The PDK used here is IHP SG13G2 with a modified .lib file: the timing, capacitance and power values were changed, while the .lef, .gds and wire RC files are unchanged. All results below are for the modified .lib, and differ from what the original PDK gives.

File: src/rtl/crossy_game_ctrl.sv
// -----------------------------------------------------------------------------
// crossy_game_ctrl
//   Frame-rate game sequencer for the VGA crossy-road game. It sits between the
//   VGA timing generator and the pixel renderer. It steps the player FSM on
//   button presses, advances the per-lane car positions once per frame, latches
//   renderer-reported collisions and keeps the score. Every output comes
//   straight from a register.
//
// Ports
//   clk          in   pixel clock
//   sys_rst      in   synchronous, active-high reset
//   move         in   raw hop button (asynchronous, active-high)
//   vsync        in   VGA vertical sync (active-low pulse)
//   display_on   in   VGA active-video flag
//   hit_pixel    in   renderer: player and a car are drawn on the current pixel
//   game_state   out  0 IDLE, 1 PLAY, 2 HOP, 3 DEAD (also the FSM debug view)
//   player_lane  out  current lane of the player
//   hop_offset   out  animation step inside a hop, 0 when not hopping
//   car_x        out  packed car x per lane, lane i at [10*i +: 10]
//   score        out  goals reached, saturating at 255
//
// Pulse semantics (there is no valid/ready handshake in this block):
//   press_q    is high for exactly one cycle per rising edge of the synchronized
//              button, so holding the button never repeats a hop.
//   frame_tick is high for exactly one cycle after registered vsync falls.
//   Every state change happens on a clk edge where the pulse is high.
// -----------------------------------------------------------------------------
module crossy_game_ctrl #(
   parameter int NUM_LANES   = 8,
   parameter int HOP_FRAMES  = 8,
   parameter int DEAD_FRAMES = 60,
   parameter int H_ACTIVE    = 640
) (
   input  logic                      clk,
   input  logic                      sys_rst,
   input  logic                      move,
   input  logic                      vsync,
   input  logic                      display_on,
   input  logic                      hit_pixel,
   output logic [1:0]                game_state,
   output logic [3:0]                player_lane,
   output logic [3:0]                hop_offset,
   output logic [10*NUM_LANES-1:0]   car_x,
   output logic [7:0]                score
);

   typedef enum logic [1:0] {
      S_IDLE = 2'd0,
      S_PLAY = 2'd1,
      S_HOP  = 2'd2,
      S_DEAD = 2'd3
   } state_t;

   state_t     state_q;
   logic [3:0] lane_q;
   logic [3:0] hop_q;
   logic [7:0] score_q;
   logic [7:0] dead_cnt_q;
   logic       hit_q;

   logic       sync1_q, sync2_q, sync3_q, press_q;
   logic       vs_q, vs_d1_q;
   logic       frame_tick;

   logic [9:0] car_q [NUM_LANES];
   logic [9:0] car_d [NUM_LANES];

   // Registered vsync has just gone 1 -> 0.
   assign frame_tick = vs_d1_q & ~vs_q;

   // One car step for a lane: speed 1 + (lane mod 4), even lanes move right,
   // odd lanes move left, both wrap modulo H_ACTIVE.
   function automatic logic [9:0] car_step(input logic [9:0] x, input int unsigned lane);
      logic [10:0] spd;
      logic [10:0] wide;
      spd = 11'(1 + (lane % 4));
      if ((lane % 2) == 0) begin
         wide = {1'b0, x} + spd;
         if (wide >= 11'(H_ACTIVE)) wide = wide - 11'(H_ACTIVE);
      end else begin
         wide = {1'b0, x};
         if (wide < spd) wide = wide + 11'(H_ACTIVE);
         wide = wide - spd;
      end
      return wide[9:0];
   endfunction

   always_comb begin
      for (int i = 0; i < NUM_LANES; i++) begin
         car_d[i] = car_step(car_q[i], i);
      end
   end

   // Cars advance once per frame except while the player is dead.
   always_ff @(posedge clk) begin
      if (sys_rst) begin
         for (int i = 0; i < NUM_LANES; i++) car_q[i] <= 10'((i * 80) % H_ACTIVE);
      end else if (frame_tick && (state_q != S_DEAD)) begin
         for (int i = 0; i < NUM_LANES; i++) car_q[i] <= car_d[i];
      end
   end

   // Input conditioning and the game FSM.
   always_ff @(posedge clk) begin
      if (sys_rst) begin
         sync1_q    <= 1'b0;
         sync2_q    <= 1'b0;
         sync3_q    <= 1'b0;
         press_q    <= 1'b0;
         vs_q       <= 1'b0;
         vs_d1_q    <= 1'b0;
         hit_q      <= 1'b0;
         state_q    <= S_IDLE;
         lane_q     <= 4'd0;
         hop_q      <= 4'd0;
         score_q    <= 8'd0;
         dead_cnt_q <= 8'd0;
      end else begin
         sync1_q <= move;
         sync2_q <= sync1_q;
         sync3_q <= sync2_q;
         press_q <= sync2_q & ~sync3_q;
         vs_q    <= vsync;
         vs_d1_q <= vs_q;

         // The tick evaluates the flag this edge, so clearing here is safe; a
         // hit seen in the same cycle survives into the next frame.
         if (frame_tick) hit_q <= 1'b0;
         if (hit_pixel && display_on && ((state_q == S_PLAY) || (state_q == S_HOP)))
            hit_q <= 1'b1;

         case (state_q)
            S_IDLE: begin
               if (press_q) begin
                  state_q <= S_PLAY;
                  score_q <= 8'd0;
                  lane_q  <= 4'd0;
               end
            end
            S_PLAY: begin
               if (frame_tick && hit_q) begin
                  state_q <= S_DEAD;
               end else if (press_q) begin
                  state_q <= S_HOP;
                  hop_q   <= 4'd0;
               end
            end
            S_HOP: begin
               if (frame_tick) begin
                  if (hit_q) begin
                     state_q <= S_DEAD;
                     hop_q   <= 4'd0;
                  end else if (hop_q == 4'(HOP_FRAMES - 1)) begin
                     hop_q   <= 4'd0;
                     state_q <= S_PLAY;
                     // Landing on the goal lane scores and restarts at lane 0.
                     if (lane_q == 4'(NUM_LANES - 2)) begin
                        lane_q <= 4'd0;
                        if (score_q != 8'hFF) score_q <= score_q + 8'd1;
                     end else begin
                        lane_q <= lane_q + 4'd1;
                     end
                  end else begin
                     hop_q <= hop_q + 4'd1;
                  end
               end
            end
            S_DEAD: begin
               if (frame_tick) begin
                  if (dead_cnt_q == 8'(DEAD_FRAMES - 1)) begin
                     state_q    <= S_IDLE;
                     lane_q     <= 4'd0;
                     dead_cnt_q <= 8'd0;
                     hit_q      <= 1'b0;
                  end else begin
                     dead_cnt_q <= dead_cnt_q + 8'd1;
                  end
               end
            end
            default: state_q <= S_IDLE;
         endcase
      end
   end

   always_comb begin
      car_x = '0;
      for (int i = 0; i < NUM_LANES; i++) car_x[10*i +: 10] = car_q[i];
   end

   assign game_state  = state_q;
   assign player_lane = lane_q;
   assign hop_offset  = hop_q;
   assign score       = score_q;

endmodule

File: config.mk
export PLATFORM = ihp-sg13g2
export DESIGN_NAME = crossy_game_ctrl
export DESIGN_NICKNAME = d
export VERILOG_FILES = /design/src/rtl/crossy_game_ctrl.sv
export SDC_FILE = /design/constraint.sdc
export NUM_CORES = 1
export LEC_CHECK = 0
export BUFFER_PORTS_ARGS = -buffer_cell sg13g2_buf_1
export CAP_MARGIN = 20
export CELL_PAD_IN_SITES_DETAIL_PLACEMENT = 1
export CELL_PAD_IN_SITES_GLOBAL_PLACEMENT = 2
export CORE_AREA = 20 20 180 183
export DETAILED_ROUTE_END_ITERATION = 16
export DIE_AREA = 0 0 200 203
export LIB_FILES = /design/modified/sg13g2_stdcell_typ_1p20V_25C.lib
export PLACE_DENSITY_LB_ADDON = 0.2
export SLEW_MARGIN = 10
export SYNTH_ARGS = -nofsm -noshare
export SYNTH_HDL_FRONTEND = slang
export SYNTH_SLANG_ARGS = --single-unit
export TNS_END_PERCENT = 10
File: constraint.sdc
create_clock -name clk -period 2.91 [get_ports clk]
set_clock_uncertainty 0.2 [all_clocks]
set_input_delay 0.873 -clock clk [delete_from_list [all_inputs] [get_ports clk]]
set_output_delay 0.873 -clock clk [all_outputs]
set_load 0.01 [all_outputs]
File: ihp-sg13g2_excerpts/config.mk
# Excerpt of ihp-sg13g2/config.mk
# The design's config.mk overrides what is set with ?=.
export DONT_USE_CELLS += \
sg13g2_lgcp_1 \
sg13g2_sighold \
sg13g2_slgcp_1 \
sg13g2_dfrbp_2
export IO_PLACER_V ?= Metal2
export IO_PLACER_H ?= Metal3
export MIN_ROUTING_LAYER    ?= Metal2
export MAX_ROUTING_LAYER    ?= Metal5
File: ihp-sg13g2_excerpts/tech.lef
# Excerpt of ihp-sg13g2/lef/sg13g2_tech.lef
LAYER Metal2
  TYPE ROUTING ;
  DIRECTION VERTICAL ;
  PITCH 0.48 ;
  WIDTH 0.20 ;
END Metal2
LAYER Metal3
  TYPE ROUTING ;
  DIRECTION HORIZONTAL ;
  PITCH 0.42 ;
  WIDTH 0.20 ;
END Metal3
LAYER Metal4
  TYPE ROUTING ;
  DIRECTION VERTICAL ;
  PITCH 0.48 ;
  WIDTH 0.20 ;
END Metal4
LAYER Metal5
  TYPE ROUTING ;
  DIRECTION HORIZONTAL ;
  PITCH 0.42 ;
  WIDTH 0.20 ;
END Metal5
# Excerpt of ihp-sg13g2/lef/sg13g2_stdcell.lef
SITE CoreSite
  CLASS CORE ;
  SIZE 0.48 BY 3.78 ;
END CoreSite
File: ihp-sg13g2_excerpts/setRC.tcl
# Excerpt of ihp-sg13g2/setRC.tcl
# kohm/um and pF/um, for estimates until the routed wires are extracted.
set_layer_rc -layer Metal2 -resistance 2.53519E-03 -capacitance 1.69121E-04
set_layer_rc -layer Metal3 -resistance 1.54329E-03 -capacitance 1.82832E-04
set_layer_rc -layer Metal4 -resistance 6.31424E-04 -capacitance 1.66454E-04
set_layer_rc -layer Metal5 -resistance 6.84051E-04 -capacitance 8.57431E-05
set_wire_rc -signal -resistance 2.07259E-03 -capacitance 1.73072E-04
set_wire_rc -clock -resistance 2.48603E-03 -capacitance 1.44812E-04
File: ihp-sg13g2_excerpts/modified/cells.lib
/* modified .lib (not the original values) */
/* Excerpt of the modified library that the flow read. It holds, for a selection of cell families,
   the type with the most total area after synthesis of the first run. It also covers part of the
   worst setup path after synthesis of the first run. Some of that path's arcs have their delay
   table, with only the index points near the path's slews and loads. Of an arc's conditions, only
   those that set its delay on the path are kept. The other tables are samples, cut to their first
   index points. Other cells, attributes and tables are omitted. */
/* /design/modified/sg13g2_stdcell_typ_1p20V_25C.lib (modified) */
library (sg13g2_stdcell_typ_1p20V_25C) {
  delay_model : table_lookup;
  capacitive_load_unit (1,pf);
  leakage_power_unit : "1pW";
  time_unit : "1ns";
  voltage_unit : "1V";
  nom_voltage : 1.2;
  power_lut_template (POWER_7x7ds1) {
    variable_1 : input_transition_time;
    variable_2 : total_output_net_capacitance;
  }
  lu_table_template (TIMING_DELAY_7x7ds1) {
    variable_1 : input_net_transition;
    variable_2 : total_output_net_capacitance;
  }
  power_lut_template (passive_POWER_7x1ds1) {
    variable_1 : input_transition_time;
  }
  cell (sg13g2_a21oi_1) {
    area : 9.072;
    cell_leakage_power : 97.3055;
    pin (Y) {
      direction : "output";
      function : "!((A1*A2)+B1)";
      max_capacitance : 0.3;
      timing () {
        related_pin : "A1";
        timing_sense : negative_unate;
        timing_type : combinational;
        cell_rise (TIMING_DELAY_7x7ds1) {
          index_1 ("0.0186, 0.0966");
          index_2 ("0.001, 0.0234, 0.039");
          values ( \
            "0.0530085, 0.201934, 0.303672", \
            "0.082092, 0.238613, 0.340829" \
          );
        }
      }
    }
    pin (A1) {
      direction : "input";
      capacitance : 0.00388796;
    }
    pin (A2) {
      direction : "input";
      capacitance : 0.00393384;
    }
    pin (B1) {
      direction : "input";
      capacitance : 0.00371299;
    }
  }
  cell (sg13g2_and4_1) {
    area : 14.5152;
    cell_leakage_power : 82.0309;
    pin (X) {
      direction : "output";
      function : "(A*B*C*D)";
      max_capacitance : 0.3;
      timing () {
        related_pin : "A";
        timing_sense : positive_unate;
        timing_type : combinational;
        cell_rise (TIMING_DELAY_7x7ds1) {
          index_1 ("0.0186, 0.0966");
          index_2 ("0.001, 0.0234");
          values ( \
            "0.160434, 0.277276", \
            "0.202843, 0.320652" \
          );
        }
      }
    }
    pin (A) {
      direction : "input";
      capacitance : 0.00222758;
    }
    pin (B) {
      direction : "input";
      capacitance : 0.00234604;
    }
    pin (C) {
      direction : "input";
      capacitance : 0.00234172;
    }
    pin (D) {
      direction : "input";
      capacitance : 0.0023492;
    }
  }
  cell (sg13g2_buf_1) {
    area : 7.2576;
    cell_leakage_power : 47.4363;
    pin (X) {
      direction : "output";
      function : "A";
      max_capacitance : 0.3;
      timing () {
        related_pin : "A";
        timing_sense : positive_unate;
        timing_type : combinational;
        cell_rise (TIMING_DELAY_7x7ds1) {
          index_1 ("0.0966, 0.174, 0.3294");
          index_2 ("0.0234, 0.039, 0.0648");
          values ( \
            "0.162659, 0.210234, 0.288512", \
            "0.186149, 0.233634, 0.312044", \
            "0.220947, 0.268343, 0.346399" \
          );
        }
        cell_fall (TIMING_DELAY_7x7ds1) {
          index_1 ("0.0186, 0.0966");
          index_2 ("0.001, 0.0234");
          values ( \
            "0.0574411, 0.117601", \
            "0.0931746, 0.154928" \
          );
        }
      }
    }
    pin (A) {
      direction : "input";
      capacitance : 0.00287451;
    }
  }
  cell (sg13g2_dfrbpq_1) {
    area : 48.9888;
    cell_leakage_power : 367.572;
    pin (Q) {
      direction : "output";
      function : "IQ";
      max_capacitance : 0.3;
      timing () {
        related_pin : "CLK";
        timing_sense : non_unate;
        timing_type : rising_edge;
        cell_rise (TIMING_DELAY_7x7ds1) {
          index_1 ("0.0186, 0.0966, 0.174");
          index_2 ("0.001, 0.0234");
          values ( \
            "0.200079, 0.283592", \
            "0.24817, 0.332419", \
            "0.281027, 0.36512" \
          );
        }
      }
    }
    pin (CLK) {
      direction : "input";
      capacitance : 0.00265889;
      internal_power () {
        rise_power (passive_POWER_7x1ds1) {
          index_1 ("0.0186, 0.0966");
          values ( \
            "0.0123724, 0.0119398" \
          );
        }
      }
    }
    pin (D) {
      direction : "input";
      capacitance : 0.00136284;
    }
    pin (RESET_B) {
      direction : "input";
      capacitance : 0.00488319;
    }
    ff (IQ,IQN) {
      clear : "RESET_B'";
      clocked_on : "CLK";
      next_state : "D";
    }
  }
  cell (sg13g2_inv_1) {
    area : 5.4432;
    cell_leakage_power : 32.7617;
    pin (Y) {
      direction : "output";
      function : "!(A)";
      max_capacitance : 0.3;
      timing () {
        related_pin : "A";
        timing_sense : negative_unate;
        timing_type : combinational;
        cell_rise (TIMING_DELAY_7x7ds1) {
          index_1 ("0.0186, 0.0966");
          index_2 ("0.001, 0.0234");
          values ( \
            "0.0287906, 0.118856", \
            "0.0557668, 0.178331" \
          );
        }
      }
    }
    pin (A) {
      direction : "input";
      capacitance : 0.00298215;
    }
  }
  cell (sg13g2_mux2_1) {
    area : 18.144;
    cell_leakage_power : 179.827;
    pin (X) {
      direction : "output";
      function : "(!S*A0)+(S*A1)";
      max_capacitance : 0.3;
      timing () {
        related_pin : "A0";
        timing_sense : positive_unate;
        timing_type : combinational;
        cell_rise (TIMING_DELAY_7x7ds1) {
          index_1 ("0.0186, 0.0966");
          index_2 ("0.001, 0.0234");
          values ( \
            "0.104979, 0.198819", \
            "0.152169, 0.246451" \
          );
        }
      }
    }
    pin (A0) {
      direction : "input";
      capacitance : 0.00344788;
    }
    pin (A1) {
      direction : "input";
      capacitance : 0.00357692;
    }
    pin (S) {
      direction : "input";
      capacitance : 0.00626238;
    }
  }
  cell (sg13g2_nand2_1) {
    area : 7.2576;
    cell_leakage_power : 48.7474;
    pin (Y) {
      direction : "output";
      function : "!(A*B)";
      max_capacitance : 0.3;
    }
    pin (A) {
      direction : "input";
      capacitance : 0.00375171;
    }
    pin (B) {
      direction : "input";
      capacitance : 0.00387156;
    }
  }
  cell (sg13g2_nand3_1) {
    area : 9.072;
    pin (Y) {
      direction : "output";
      function : "!(A*B*C)";
      max_capacitance : 0.3;
      timing () {
        related_pin : "A";
        timing_sense : negative_unate;
        timing_type : combinational;
        cell_fall (TIMING_DELAY_7x7ds1) {
          index_1 ("0.174, 0.3294");
          index_2 ("0.001, 0.0234");
          values ( \
            "0.0924839, 0.272515", \
            "0.116798, 0.336104" \
          );
        }
      }
    }
    pin (A) {
      direction : "input";
      capacitance : 0.0037437;
    }
    pin (B) {
      direction : "input";
      capacitance : 0.00391234;
    }
    pin (C) {
      direction : "input";
      capacitance : 0.00387292;
    }
  }
  cell (sg13g2_nor2_1) {
    area : 7.2576;
    cell_leakage_power : 61.3634;
    pin (Y) {
      direction : "output";
      function : "!(A+B)";
      max_capacitance : 0.3;
      timing () {
        related_pin : "A";
        timing_sense : negative_unate;
        timing_type : combinational;
        cell_rise (TIMING_DELAY_7x7ds1) {
          index_1 ("0.0186, 0.0966, 0.174");
          index_2 ("0.001, 0.0234, 0.039");
          values ( \
            "0.0348168, 0.143521, 0.218038", \
            "0.0544568, 0.169353, 0.24412", \
            "0.0651284, 0.191893, 0.267614" \
          );
        }
      }
      internal_power () {
        related_pin : "B";
        rise_power (POWER_7x7ds1) {
          index_1 ("0.0186, 0.0966, 0.174");
          index_2 ("0.001, 0.0234");
          values ( \
            "0.00227585, 0.00270153", \
            "0.00219086, 0.00244346", \
            "0.00234786, 0.00242092" \
          );
        }
      }
    }
    pin (A) {
      direction : "input";
      capacitance : 0.00340556;
    }
    pin (B) {
      direction : "input";
      capacitance : 0.00326935;
    }
  }
  cell (sg13g2_o21ai_1) {
    area : 9.072;
    cell_leakage_power : 103.845;
    pin (Y) {
      direction : "output";
      function : "!((A1+A2)*B1)";
      max_capacitance : 0.3;
      timing () {
        related_pin : "B1";
        timing_sense : negative_unate;
        timing_type : combinational;
        when : "(!A1 * A2)";
        cell_rise (TIMING_DELAY_7x7ds1) {
          index_1 ("0.0186, 0.0966, 0.174");
          index_2 ("0.001, 0.0234, 0.039");
          values ( \
            "0.0293567, 0.116327, 0.174889", \
            "0.055991, 0.164927, 0.224763", \
            "0.0700138, 0.205464, 0.270201" \
          );
        }
      }
      internal_power () {
        related_pin : "B1";
        rise_power (POWER_7x7ds1) {
          index_1 ("0.0186, 0.0966, 0.174");
          index_2 ("0.001, 0.0234");
          values ( \
            "0.00245112, 0.00319442", \
            "0.00222914, 0.00285281", \
            "0.00244375, 0.00264344" \
          );
        }
      }
    }
    pin (A1) {
      direction : "input";
      capacitance : 0.00441673;
    }
    pin (A2) {
      direction : "input";
      capacitance : 0.00437619;
    }
    pin (B1) {
      direction : "input";
      capacitance : 0.00420462;
    }
  }
  cell (sg13g2_or2_1) {
    area : 9.072;
    cell_leakage_power : 47.1069;
    pin (X) {
      direction : "output";
      function : "(A+B)";
      max_capacitance : 0.3;
      timing () {
        related_pin : "A";
        timing_sense : positive_unate;
        timing_type : combinational;
        cell_rise (TIMING_DELAY_7x7ds1) {
          index_1 ("0.0186, 0.0966");
          index_2 ("0.001, 0.0234, 0.039");
          values ( \
            "0.0653854, 0.141916, 0.192298", \
            "0.108495, 0.185632, 0.236076" \
          );
        }
      }
    }
    pin (A) {
      direction : "input";
      capacitance : 0.00246875;
    }
    pin (B) {
      direction : "input";
      capacitance : 0.00229712;
    }
  }
  cell (sg13g2_tiehi) {
    area : 7.2576;
    cell_leakage_power : 28.4524;
    pin (L_HI) {
      direction : "output";
      function : "1";
    }
  }
  cell (sg13g2_xor2_1) {
    area : 14.5152;
    cell_leakage_power : 162.639;
    pin (X) {
      direction : "output";
      function : "(A^B)";
      max_capacitance : 0.3;
      timing () {
        related_pin : "A";
        timing_sense : non_unate;
        timing_type : combinational;
        cell_rise (TIMING_DELAY_7x7ds1) {
          index_1 ("0.0186, 0.0966");
          index_2 ("0.001, 0.0234, 0.039");
          values ( \
            "0.0563772, 0.18304, 0.269792", \
            "0.083846, 0.214816, 0.30185" \
          );
        }
      }
    }
    pin (A) {
      direction : "input";
      capacitance : 0.00620489;
    }
    pin (B) {
      direction : "input";
      capacitance : 0.00554646;
    }
  }
}
The following results are with the modified .lib, not the original.
Cells and area after synthesis of the first run, for the excerpt's cell types
- cells by type (cell ; count ; total area (µm²)):
    dfrbpq_1 ; 107 ; 5241.8
    nor2_1 ; 78 ; 566.1
    o21ai_1 ; 46 ; 417.3
    xor2_1 ; 25 ; 362.9
    nand2_1 ; 46 ; 333.8
    a21oi_1 ; 32 ; 290.3
    nand3_1 ; 28 ; 254.0
    buf_1 ; 25 ; 181.4
    mux2_1 ; 7 ; 127.0
    inv_1 ; 18 ; 98.0
    and4_1 ; 6 ; 87.1
    or2_1 ; 4 ; 36.3
    tiehi ; 1 ; 7.3
    types not in the excerpt (26) ; 175 ; 2032.0
    total ; 598 ; 10035.3

Worst setup path after synthesis of the first run, arc by arc
No wires, ideal clock.
- path type: input to register
- arrival at the input port: 0.8730 ns
- arc by arc (cell ; timing arc ; transitions ; slew at the input (ns) ; load (pF) ; cell delay (ns) ; arrival at the output (ns)):
    buf_1 ; A->X ; fall->fall ; 0.0000 ; 0.0197 ; 0.0989 ; 0.9719
    inv_1 ; A->Y ; fall->rise ; 0.0750 ; 0.0200 ; 0.1445 ; 1.1164
    buf_1 ; A->X ; rise->rise ; 0.1329 ; 0.0395 ; 0.2227 ; 1.3391
    nand3_1 ; A->Y ; rise->fall ; 0.1842 ; 0.0041 ; 0.1192 ; 1.4583
    o21ai_1 ; B1->Y ; fall->rise ; 0.0926 ; 0.0014 ; 0.0563 ; 1.5147
- arrival time: 1.5147 ns
- data required time: 2.5438 ns
- path slack: 1.0291 ns

The following results are with the modified .lib, not the original.
==> run summary, run 1 <==
Initial Util -> 0.3955
failing checks -> fanout limit
Multi-input gate area -> 4293 µm²
count of endpoints failing setup in the final report -> 0
post-layout instance area -> 12170 µm²
Post-DP Area -> 11390 µm²
CTS sink cnt -> 107
GP Congestion -> 0.5170
boundary pin count -> 104
first-pass GRT wire length -> 33330 µm
crit share post-route -> 0.7880
CTS clk-pin slew, worst paths -> 0.04 ns
# Max-Cap Violations -> 0
share of layout cells above drive strength 1 -> 0.03537
CTS buffer count -> 17
CTS tree -> done
CTS H-Tree Depth -> 4
complex-gate fraction of the synthesized area -> 0.09473
DRT Pass-1 Iters -> 4
die height -> 203 µm
Initial DRC Count -> 174
Worst Path Max Fanout -> 6
CTS max path bufs -> 2
Via Count -> 4584
Yosys top cell area share -> 0.5223
total power divided by cell area -> 322.3 nW/µm²
cell taking the most area after synthesis -> dfrbpq_1
internal power -> 3272 µW
Peak Freq -> 0.4361 GHz
sequential-to-total area share from yosys stat -> 0.5223
actual slew at the worst max-slew pin -> 0.5325 ns
Core Rows -> 42
die area -> 40600 µm²
critical-path cell list -> nor2b_2 -> buf_1 -> buf_1 -> o21ai_1 -> a221oi_1 -> and2_2 -> mux2_1
DP Wirelength -> 16570 µm
cell area after synthesis -> 10040 µm²
mux cell area share after synthesis -> 0.01266
flip-flop and latch area -> 5242 µm²
Comb power frac -> 0.070
number of global-route vias before repair -> 4943
number of routed nets with antenna violations -> 0
critical path arrival -> 2.31 ns
Worst setup SP type -> flop
DRC viols -> 0
peak supply drop -> 6527 µV
IO buf count -> 97
synth warn -> 1
most used cell, CP -> buf_1
Synth Instances -> 598
Seq pwr share -> 0.578
post-synthesis simple-gate area fraction -> 0.2495
Req. time, crit path -> 2.93 ns
GRT Overall Usage -> 0.07082
root buffer cell -> buf_8
ranking of synthesized cells by area -> dfrbpq_1 52%, nor2_1 5.6%, o21ai_1 4.2%, xor2_1 3.6%, xnor2_1 3.5%
Tmin final -> 2.293 ns
max-fanout violation count -> 1
nets -> 823
Hold/Removal Path Class -> flop to flop
switch share -> 0.1659
vias per std cell -> 5.590
Clk network pwr share -> 0.352
Yosys cell types -> 39
Final Hold Fails -> 0
number of synthesized register bits -> 107
XOR/XNOR share of the synthesized area -> 0.07087
GRT Residual Overflow -> 0
status -> finished, violations left
main combinational cell family by area after synthesis -> simple AND/OR/NAND/NOR gates
core area -> 25380 µm²
critical path class -> flop to flop
Pleak -> 0.4118 µW
area grow syn2layout -> 21.28%
Slew Viols, Final -> 0
worst-path cell with the longest stage delay -> a221oi_1
cts repair resizes -> 0
hold_buf cts -> 0
initial antenna violation count -> 0
clock latency at the later pin of the worst-skew pair -> 0.37 ns
# diodes -> 0
fillers -> 1777
post-CTS setup buffers -> 0
Worst Setup End Kind -> flop
Largest stage delay, worst path -> 0.37 ns
largest net degree at the start of global routing -> 17
wire per inst -> 25.77 µm
Syn Area/Cell -> 16.78 µm²
Sw Pwr -> 651.0 µW
RSZ-0062 raised after global routing -> false
TAP cells -> 0
DIE WIDTH -> 200 µm
final WL -> 21140 µm
Slew headroom -> 0.7876
final setup TNS -> 0 ns
## path summary, 6_finish.rpt
kind	startpoint	end	slack (ns)	cells past startpoint
max reg2reg	vs_d1_q	player_lane[0]	0.62	7
min	sync3_q	press_q	0.09	1
min reg2reg	sync3_q	press_q	0.09	1
max	vs_d1_q	player_lane[0]	0.62	7
## critical path, delay by kind of cell (launching register included)
kind                   cells  cell delay (ns)
AND/OR/NAND/NOR            2             0.54
AO/OA/AOI/OAI              2             0.47
buffers and inverters      2             0.46
flip-flops                 1             0.24
multiplexers               1             0.23
## power groups by stage
stage / sequential [µW] / combinational, µW / clock [µW]
2_1_floorplan: 2280 / 227 / 0
3_3_place_gp: 2290 / 266 / 0
3_5_place_dp: 2290 / 274 / 0
4_1_cts: 2270 / 275 / 1410
5_1_grt: 2270 / 305 / 1460
6_report: 2270 / 273 / 1380
## synthesized netlist by cell type
cell type	count
nand2b_1	8
nand3b_1	6
a221oi_1	4
tiehi	1
dfrbpq_1	107
nor2_1	78
a22oi_1	4
nor2b_2	1
inv_1	18
or4_1	2
o21ai_1	46
or3_2	1
a21o_1	10
xor2_1	25
buf_1	25
tielo	1
nand2b_2	1
nand4_1	20
and4_1	6
a21oi_1	32
nand3_1	28
a21oi_2	1
or3_1	1
nand2_2	1
nor4_1	13
and3_1	6
nor2b_1	22
nor3_1	23
and2_2	2
mux2_1	7
nand2_1	46
or2_1	4
or2_2	1
buf_2	6
buf_4	4
xnor2_1	24
and2_1	7
buf_8	4
nor4_2	2
## cell usage in the layout, fill, tap and decap left out, types with 7 or more instances in the layout
| master | synthesis | layout |
|---|---|---|
| nand2b_1 | 8 | 8 |
| buf_16 | 0 | 16 |
| nor4_1 | 13 | 13 |
| inv_1 | 18 | 18 |
| dfrbpq_1 | 107 | 107 |
| nor2_1 | 78 | 78 |
| tiehi | 1 | 107 |
| and2_1 | 7 | 7 |
| xor2_1 | 25 | 25 |
| o21ai_1 | 46 | 46 |
| nand3_1 | 28 | 28 |
| nand4_1 | 20 | 20 |
| nor3_1 | 23 | 23 |
| xnor2_1 | 24 | 24 |
| buf_1 | 25 | 131 |
| nand2_1 | 46 | 46 |
| a21oi_1 | 32 | 32 |
| nor2b_1 | 22 | 22 |
| a21o_1 | 10 | 10 |
| mux2_1 | 7 | 7 |
## flip-flops by register name, summed over array words and instances (netlist names), 2 cells and up
signal and count:
score 8, car_q 74, dead_cnt_q 8, game_state 2, hop_offset 4, player_lane 4
## through the flow
step / utilization / hold WS, ns / setup slack [ns] / power (µW) / instances
floorplan: - / 0.06611 / 1.029 / 2512 / 709
global placement: 0.4487 / 0.07094 / 0.6139 / 2556 / 798
detailed placement: 0.4487 / 0.07970 / 0.5696 / 2565 / 798
CTS: 0.4796 / 0.09258 / 0.6325 / 3952 / 820
global route: 0.4796 / 0.1008 / 0.5258 / 4037 / 820
finish: 0.4796 / 0.08821 / 0.6168 / 3923 / 820
## metal layers
metal   routed length, µm  global-route usage  vias to the layer above
Metal1                  -                   -                     2460
Metal2              11880              0.1827                     2091
Metal3               9002              0.1079                       33
Metal4                253                   0                        0
Metal5                  0                   0                        -
## final cells by class
| class | instances | area share |
|---|---|---|
| timing repair buffer | 128 | 0.07662 |
| clock buffer | 22 | 0.06455 |
| tie | 113 | 0.06738 |
| inverter | 18 | 0.008050 |
| sequential | 107 | 0.4307 |
| multi-input combinational | 432 | 0.3527 |
## kinds of logic after synthesis
family                    Yosys count
muxes                               7
buffers and inverters              57
xor gates and xnor gates           49
other                               2
AOI/OAI and AO/OA                  97
DFF                               107
and+or+nand+nor                   279
Power figures use the tool's default switching activity.
==> run 2: changes to the inputs <==
- CORE_AREA: 20 20 180 183 -> 20 20 193 196
- DIE_AREA: 0 0 200 203 -> 0 0 213 216
- clock period: 2.91 -> 2.05 ns (I/O delays scaled with it)
The following results are with the modified .lib, not the original.
==> run 2 against run 1 <==
The run still ends with fanout limit unresolved. Via count rose by 0.59%. Register-to-register slack worse by 0.42 ns. Wire length is 1.4% higher. Clock power is 43% higher. Highest routed layer unchanged. Non-clock buffer count is 21 higher. Combinational power rose by 49%. Sequential power is 42% higher. Global-route usage down 0.68 points.
==> run summary, run 2 (synthesis gave the netlist of run 1 again) <==
status -> finished, violations left (unchanged)
failing checks -> fanout limit (unchanged)
max reg flops -> 74 (unchanged)
Worst Setup End Kind -> primary output (was flop)
# Max-Cap Violations -> 0 (unchanged)
GP Congestion -> 0.5184 (was 0.5170)
largest reg by FF count -> car_q (unchanged)
post-CTS setup buffers -> 0 (unchanged)
DRC viols -> 0 (unchanged)
vias per std cell -> 5.483 (was 5.590)
crit share post-route -> 0.9130
boundary pin count -> 104 (unchanged)
Seq pwr share -> 0.574 (was 0.578)
Hold EP -> press_q (unchanged)
initial antenna violation count -> 0 (unchanged)
clock latency at the later pin of the worst-skew pair -> 0.37 ns (about the same)
switch share -> 0.1682 (was 0.1659)
hold path depth -> 1 (unchanged)
die height -> 216 µm (was 203 µm)
R2R cell count -> 6 (was 7)
DRT Pass-1 Iters -> 4 (unchanged)
Req. time, crit path -> 1.23 ns (was 2.93 ns)
Slew headroom -> 0.8224 (was 0.7876)
Slew Viols, Final -> 0 (unchanged)
area grow syn2layout -> 23.25% (was 21.28%)
Via Count -> 4611 (was 4584)
internal power -> 4658 µW (was 3272 µW)
DP Wirelength -> 16930 µm (was 16570 µm)
commonest non-fill, non-tap cells in the layout -> 144 x buf_1, 107 x dfrbpq_1, 107 x tiehi, 78 x nor2_1 (was 131 x buf_1, 107 x dfrbpq_1, 107 x tiehi, 78 x nor2_1)
reg-to-reg setup timing slack -> 0.20 ns (was 0.62 ns)
cts repair resizes -> 0 (unchanged)
count of endpoints failing setup in the final report -> 0 (unchanged)
Comb power frac -> 0.073 (was 0.070)
final setup TNS -> 0 ns (unchanged)
CTS sink cnt -> 107 (unchanged)
Worst setup SP type -> flop (unchanged)
GRT Overall Usage -> 0.06406 (was 0.07082)
Placed Cells -> 819 (was 798)
number of routed nets with antenna violations -> 0 (unchanged)
most common cell after layout, fill and taps aside -> buf_1 (unchanged)
core area -> 29390 µm² (was 25380 µm²)
Peak Freq -> 0.5343 GHz
die area -> 46010 µm² (was 40600 µm²)
TAP cells -> 0 (unchanged)
Pleak -> 0.5309 µW (was 0.4118 µW)
Final Hold Fails -> 0 (unchanged)
largest net degree at the start of global routing -> 17 (unchanged)
actual slew at the worst max-slew pin -> 0.4454 ns (was 0.5325 ns)
nets -> 844 (was 823)
hold_buf cts -> 0 (unchanged)
total power divided by cell area -> 452.8 nW/µm² (was 322.3 nW/µm²)
first-pass GRT wire length -> 34160 µm (was 33330 µm)
R2R Path End -> player_lane[0] (unchanged)
post-layout instance area -> 12370 µm² (was 12170 µm²)
IO buf count -> 97 (unchanged)
Worst Hold Launch -> sync3_q (unchanged)
RSZ-0062 raised after global routing -> false (unchanged)
Layout Cells excl Fill -> 841 (was 820)
# diodes -> 0 (unchanged)
Tmin final -> 1.872 ns
routed wl Metal4 -> 152 µm (was 253 µm)
critical path class -> flop to primary output (was flop to flop)
number of global-route vias before repair -> 5150 (was 4943)
DIE WIDTH -> 213 µm (was 200 µm)
Core Rows -> 45 (was 42)
max-fanout violation count -> 1 (unchanged)
reg2reg start -> hop_offset[1] (was vs_d1_q)
wire per inst -> 25.48 µm (was 25.77 µm)
Worst Path Max Fanout -> 7 (was 6)
WL Metal2 -> 11590 µm (was 11880 µm)
Post-DP Area -> 11580 µm² (was 11390 µm²)
Clk network pwr share -> 0.353 (was 0.352)
share of layout cells above drive strength 1 -> 0.04400 (was 0.03537)
final WL -> 21430 µm (was 21140 µm)
CTS tree -> done (unchanged)
critical path arrival -> 1.06 ns (was 2.31 ns)
peak supply drop -> 10490 µV (was 6527 µV)
CTS buffer count -> 17 (unchanged)
Initial Util -> 0.3414 (was 0.3955)
CTS clk-pin slew, worst paths -> 0.04 ns (about the same)
Hold/Removal Path Class -> flop to flop (unchanged)
root buffer cell -> buf_8 (unchanged)
CTS H-Tree Depth -> 4 (unchanged)
CTS max path bufs -> 2 (unchanged)
GRT Residual Overflow -> 0 (unchanged)
Sw Pwr -> 941.7 µW (was 651.0 µW)
Initial DRC Count -> 157 (was 174)
routed wl Metal3 -> 9690 µm (was 9002 µm)
## run 2: power groups by stage
| stage | combinational (µW) | clock (µW) | sequential, µW |
|---|---|---|---|
| 2_1_floorplan | 323 | 0 | 3240 |
| 3_3_place_gp | 401 | 0 | 3250 |
| 3_5_place_dp | 407 | 0 | 3250 |
| 4_1_cts | 409 | 2030 | 3210 |
| 5_1_grt | 456 | 2110 | 3220 |
| 6_report | 407 | 1980 | 3220 |
## run 2: layer usage
metal   vias up  global-route usage  share of wire
Metal1     2499                   -              -
Metal5        -                   0              0
Metal2     2081              0.1566           0.54
Metal4        0           0.0002837         0.0071
Metal3       31              0.1045           0.45
## run 2: stage by stage
stage / setup slack (ns) / hold slack, ns / util / total power (µW)
5_1_grt: 0.02078 / 0.1031 / 0.4208 / 5783
3_5_place_dp: 0.1804 / 0.07577 / 0.3941 / 3657
2_1_floorplan: 0.3086 / 0.06611 / - / 3566
3_3_place_gp: 0.2013 / 0.07098 / 0.3941 / 3649
4_1_cts: 0.1637 / 0.08871 / 0.4208 / 5656
6_report: 0.1784 / 0.08625 / 0.4208 / 5600
## run 2: worst max-delay path, cell delays in order (launching register included)
cell and delay, ns:
dfrbpq_1 0.30, buf_1 0.21, buf_1 0.17
## run 2: area by class of cell
type	count	area (µm²)
multi-input cells	432	4293
clock buffers	22	785.6
tie cells	113	820.1
fillers	2079	17020
flip-flops and latches	107	5242
repair buffers	149	1130
inverters	18	97.98
## run 2: worst max-delay path by stage
stage / startpoint / to / slack (ns) / depth (start not counted)
global route: hop_offset[1] / player_lane[0] / 0.02 / 6
global placement: sys_rst / car_q[1][33] / 0.20 / 5
CTS: game_state[1] / game_state[1] / 0.16 / 2
finish: game_state[1] / game_state[1] / 0.18 / 2
detailed placement: sys_rst / car_q[1][33] / 0.18 / 5
floorplan: dead_cnt_q[2] / player_lane[0] / 0.31 / 7
==> run 3: changes to the inputs <==
- ABC_AREA: unset -> 1
- CORE_AREA: 20 20 193 196 -> 20 20 199 202
- DIE_AREA: 0 0 213 216 -> 0 0 219 222
The following results are with the modified .lib, not the original.
==> run 3 against run 2 <==
The run still ends with fanout limit unresolved. Worst hold slack improved by 0.020 ns. Area after synthesis about the same. Maximum frequency increased by 3.4%. Combinational power increased by 67%. First-iteration DRC count decreased by 11%. Highest routed layer unchanged.
==> run summary, run 3 <==
total power divided by cell area -> 479.7 nW/µm² (was 452.8 nW/µm²)
count of endpoints failing setup in the final report -> 0 (unchanged)
DRC viols -> 0 (unchanged)
largest reg by FF count -> car_q (unchanged)
Req. time, crit path -> 2.07 ns (was 1.23 ns)
post-synthesis simple-gate area fraction -> 0.3232 (was 0.2495)
Slew headroom -> 0.8961 (was 0.8224)
nets -> 939 (was 844)
Worst Path Max Fanout -> 7 (unchanged)
critical path arrival -> 1.83 ns (was 1.06 ns)
complex-gate fraction of the synthesized area -> 0.06322 (was 0.09473)
Layout Cells excl Fill -> 936 (was 841)
most numerous cell in the Yosys netlist -> nor2_1 (was dfrbpq_1)
cts repair resizes -> 0 (unchanged)
reg-to-reg setup timing slack -> 0.24 ns (was 0.20 ns)
Via Count -> 4788 (was 4611)
TAP cells -> 0 (unchanged)
number of synthesized register bits -> 107 (unchanged)
Worst setup SP type -> flop (unchanged)
Post-DP Area -> 11620 µm² (was 11580 µm²)
Largest stage delay, worst path -> 0.33 ns (was 0.30 ns)
vias per std cell -> 5.115 (was 5.483)
Comb power frac -> 0.114 (was 0.073)
XOR/XNOR share of the synthesized area -> 0.01734 (was 0.07087)
CTS sink cnt -> 107 (unchanged)
largest net degree at the start of global routing -> 17 (unchanged)
final WL -> 22270 µm (was 21430 µm)
Initial Util -> 0.3166 (was 0.3414)
critical path class -> flop to flop (was flop to primary output)
RSZ-0062 raised after global routing -> false (unchanged)
hold_buf cts -> 0 (unchanged)
initial antenna violation count -> 0 (unchanged)
status -> finished, violations left (unchanged)
GP Congestion -> 0.5165 (was 0.5184)
max-fanout violation count -> 1 (unchanged)
Pleak -> 0.5872 µW (was 0.5309 µW)
die height -> 222 µm (was 216 µm)
Clk network pwr share -> 0.333 (was 0.353)
commonest non-fill, non-tap cells in the layout -> 153 x nor2_1, 136 x buf_1, 107 x dfrbpq_1, 107 x tiehi, 82 x nor3_1 (was 144 x buf_1, 107 x dfrbpq_1, 107 x tiehi, 78 x nor2_1)
cell area after synthesis -> 10040 µm² (about the same)
Sw Pwr -> 1163 µW (was 941.7 µW)
final core utilization -> 0.3910 (was 0.4208)
Tmin final -> 1.810 ns (was 1.872 ns)
DIE WIDTH -> 219 µm (was 213 µm)
GRT Residual Overflow -> 0 (unchanged)
# diodes -> 0 (unchanged)
most used cell, CP -> nor2_1 (was buf_1)
mux cell area share after synthesis -> 0 (was 0.01266)
Hold/Removal Path Class -> flop to flop (unchanged)
cell taking the most area after synthesis -> dfrbpq_1 (unchanged)
share of layout cells above drive strength 1 -> 0.04594 (was 0.04400)
wire per inst -> 23.79 µm (was 25.48 µm)
IO buf count -> 97 (unchanged)
die area -> 48620 µm² (was 46010 µm²)
critical-path cell list -> nand3_1 -> nor2b_2 -> nand4_1 -> nor3_2 -> buf_1 -> nor3_1 -> nor2_1 -> nor2_1 (was buf_1 -> buf_1)
DP Wirelength -> 18150 µm (was 16930 µm)
sequential-to-total area share from yosys stat -> 0.5220 (was 0.5223)
boundary pin count -> 104 (unchanged)
Critical path origin -> score[1] (was game_state[1])
post-layout instance area -> 12400 µm² (was 12370 µm²)
Initial DRC Count -> 139 (was 157)
worst-path cell with the longest stage delay -> dfrbpq_1 (unchanged)
actual slew at the worst max-slew pin -> 0.2605 ns (was 0.4454 ns)
CTS tree -> done (unchanged)
reg2reg start -> score[1] (was hop_offset[1])
Worst Hold Launch -> sync3_q (unchanged)
first-pass GRT wire length -> 34740 µm (was 34160 µm)
Slew Viols, Final -> 0 (unchanged)
root buffer cell -> buf_8 (unchanged)
Tot Pwr -> 5950 µW (was 5600 µW)
Final Hold Fails -> 0 (unchanged)
number of global-route vias before repair -> 5183 (was 5150)
DRT Pass-1 Iters -> 4 (unchanged)
CTS buffer count -> 17 (unchanged)
fillers -> 2373 (was 2079)
switch share -> 0.1954 (was 0.1682)
GRT Overall Usage -> 0.06263 (was 0.06406)
main combinational cell family by area after synthesis -> simple AND/OR/NAND/NOR gates (unchanged)
most common cell after layout, fill and taps aside -> nor2_1 (was buf_1)
Top FF cell, synth -> dfrbpq_1 (unchanged)
failing checks -> fanout limit (unchanged)
area grow syn2layout -> 23.50% (was 23.25%)
Synth Instances -> 690 (was 598)
Yosys top cell area share -> 0.5220 (was 0.5223)
CTS max path bufs -> 2 (unchanged)
ranking of synthesized cells by area -> dfrbpq_1 52%, nor2_1 11%, nor3_1 7.4%, inv_1 4.3%, a21oi_1 4.1% (was dfrbpq_1 52%, nor2_1 5.6%, o21ai_1 4.2%, xor2_1 3.6%, xnor2_1 3.5%)
max reg flops -> 74 (unchanged)
Syn Area/Cell -> 14.55 µm² (was 16.78 µm²)
Placed Cells -> 914 (was 819)
number of routed nets with antenna violations -> 0 (unchanged)
internal power -> 4787 µW (was 4658 µW)
final setup TNS -> 0 ns (unchanged)
CTS clk-pin slew, worst paths -> 0.04 ns (about the same)
Peak Freq -> 0.5525 GHz (was 0.5343 GHz)
CTS H-Tree Depth -> 4 (unchanged)
clock latency at the later pin of the worst-skew pair -> 0.37 ns (about the same)
synth warn -> 1 (unchanged)
post-CTS setup buffers -> 0 (unchanged)
core area -> 31720 µm² (was 29390 µm²)
peak supply drop -> 4698 µV (was 10490 µV)
crit share post-route -> 0.8829 (was 0.9130)
Yosys cell types -> 33 (was 39)
Seq pwr share -> 0.553 (was 0.574)
Core Rows -> 47 (was 45)
# Max-Cap Violations -> 0 (unchanged)
Post-synth top cells -> 153 x nor2_1, 107 x dfrbpq_1, 82 x nor3_1 (was 107 x dfrbpq_1, 78 x nor2_1, 46 x nand2_1, 46 x o21ai_1, 32 x a21oi_1)
Worst Setup End Kind -> flop (was primary output)
## run 3: cell count changes in the layout (fill, tap and decap cells not counted), moves of 13 or more
| cell | before | now |
|---|---|---|
| a21oi_1 | 32 | 45 |
| nor2_1 | 78 | 153 |
| xnor2_1 | 24 | 9 |
| o21ai_1 | 46 | 20 |
| inv_1 | 18 | 80 |
| nor3_1 | 23 | 82 |
| xor2_1 | 25 | 3 |
| nand4_1 | 20 | 4 |
| nand3_1 | 28 | 15 |
## run 3: cell families (layout without fill, tap and decap cells)
| family | after synthesis | after routing |
|---|---|---|
| simple gates | 389 | 389 |
| buf+inv | 111 | 246 |
| compound gates | 69 | 69 |
| flops | 107 | 107 |
| other cells | 2 | 113 |
| xor+xnor | 12 | 12 |
## run 3: routing by layer
metal   up-vias  share of wire  global-route usage  routed length (µm)
Metal1     2665              -                   -                   -
Metal4        0         0.0048                   0                 107
Metal2     2109           0.57              0.1599               12600
Metal3       14           0.43             0.09792                9561
Metal5        -              0                   0                   0
## run 3: power groups by stage
stage / logic, µW / clock network (µW) / registers (µW)
final: 681 / 1980 / 3290
after global routing: 779 / 2100 / 3300
after CTS: 693 / 2040 / 3290
after detailed placement: 690 / 0 / 3330
after global placement: 682 / 0 / 3320
after floorplan: 453 / 0 / 3340
## run 3: final timing paths
check,endpoint,depth (start not counted)
max,score[5],8
min,press_q,1
max reg2reg,score[5],8
min reg2reg,press_q,1
## run 3: layout make-up
cell class                      instances  area (µm²)  share of cell area
Inverter                               87       489.9             0.03950
Timing Repair Buffer                  137        1011             0.08148
Tie cell                              113       820.1             0.06612
Clock buffer                           22       785.6             0.06334
Sequential cell                       107        5242              0.4226
Multi-Input combinational cell        470        4055              0.3269
## run 3: worst max-delay path, delay by kind of cell (launching register included)
kind	cells	cell delay, ns
buffers and inverters	1	0.16
flip-flops	1	0.33
AND/OR/NAND/NOR	7	0.97
## run 3: metrics by stage
step,setup slack (ns),hold WS [ns]
finish,0.2401,0.1067
detailed placement,0.1580,0.09672
global placement,0.2072,0.1000
CTS,0.2135,0.1169
floorplan,0.3738,0.07350
global route,0.04431,0.1225
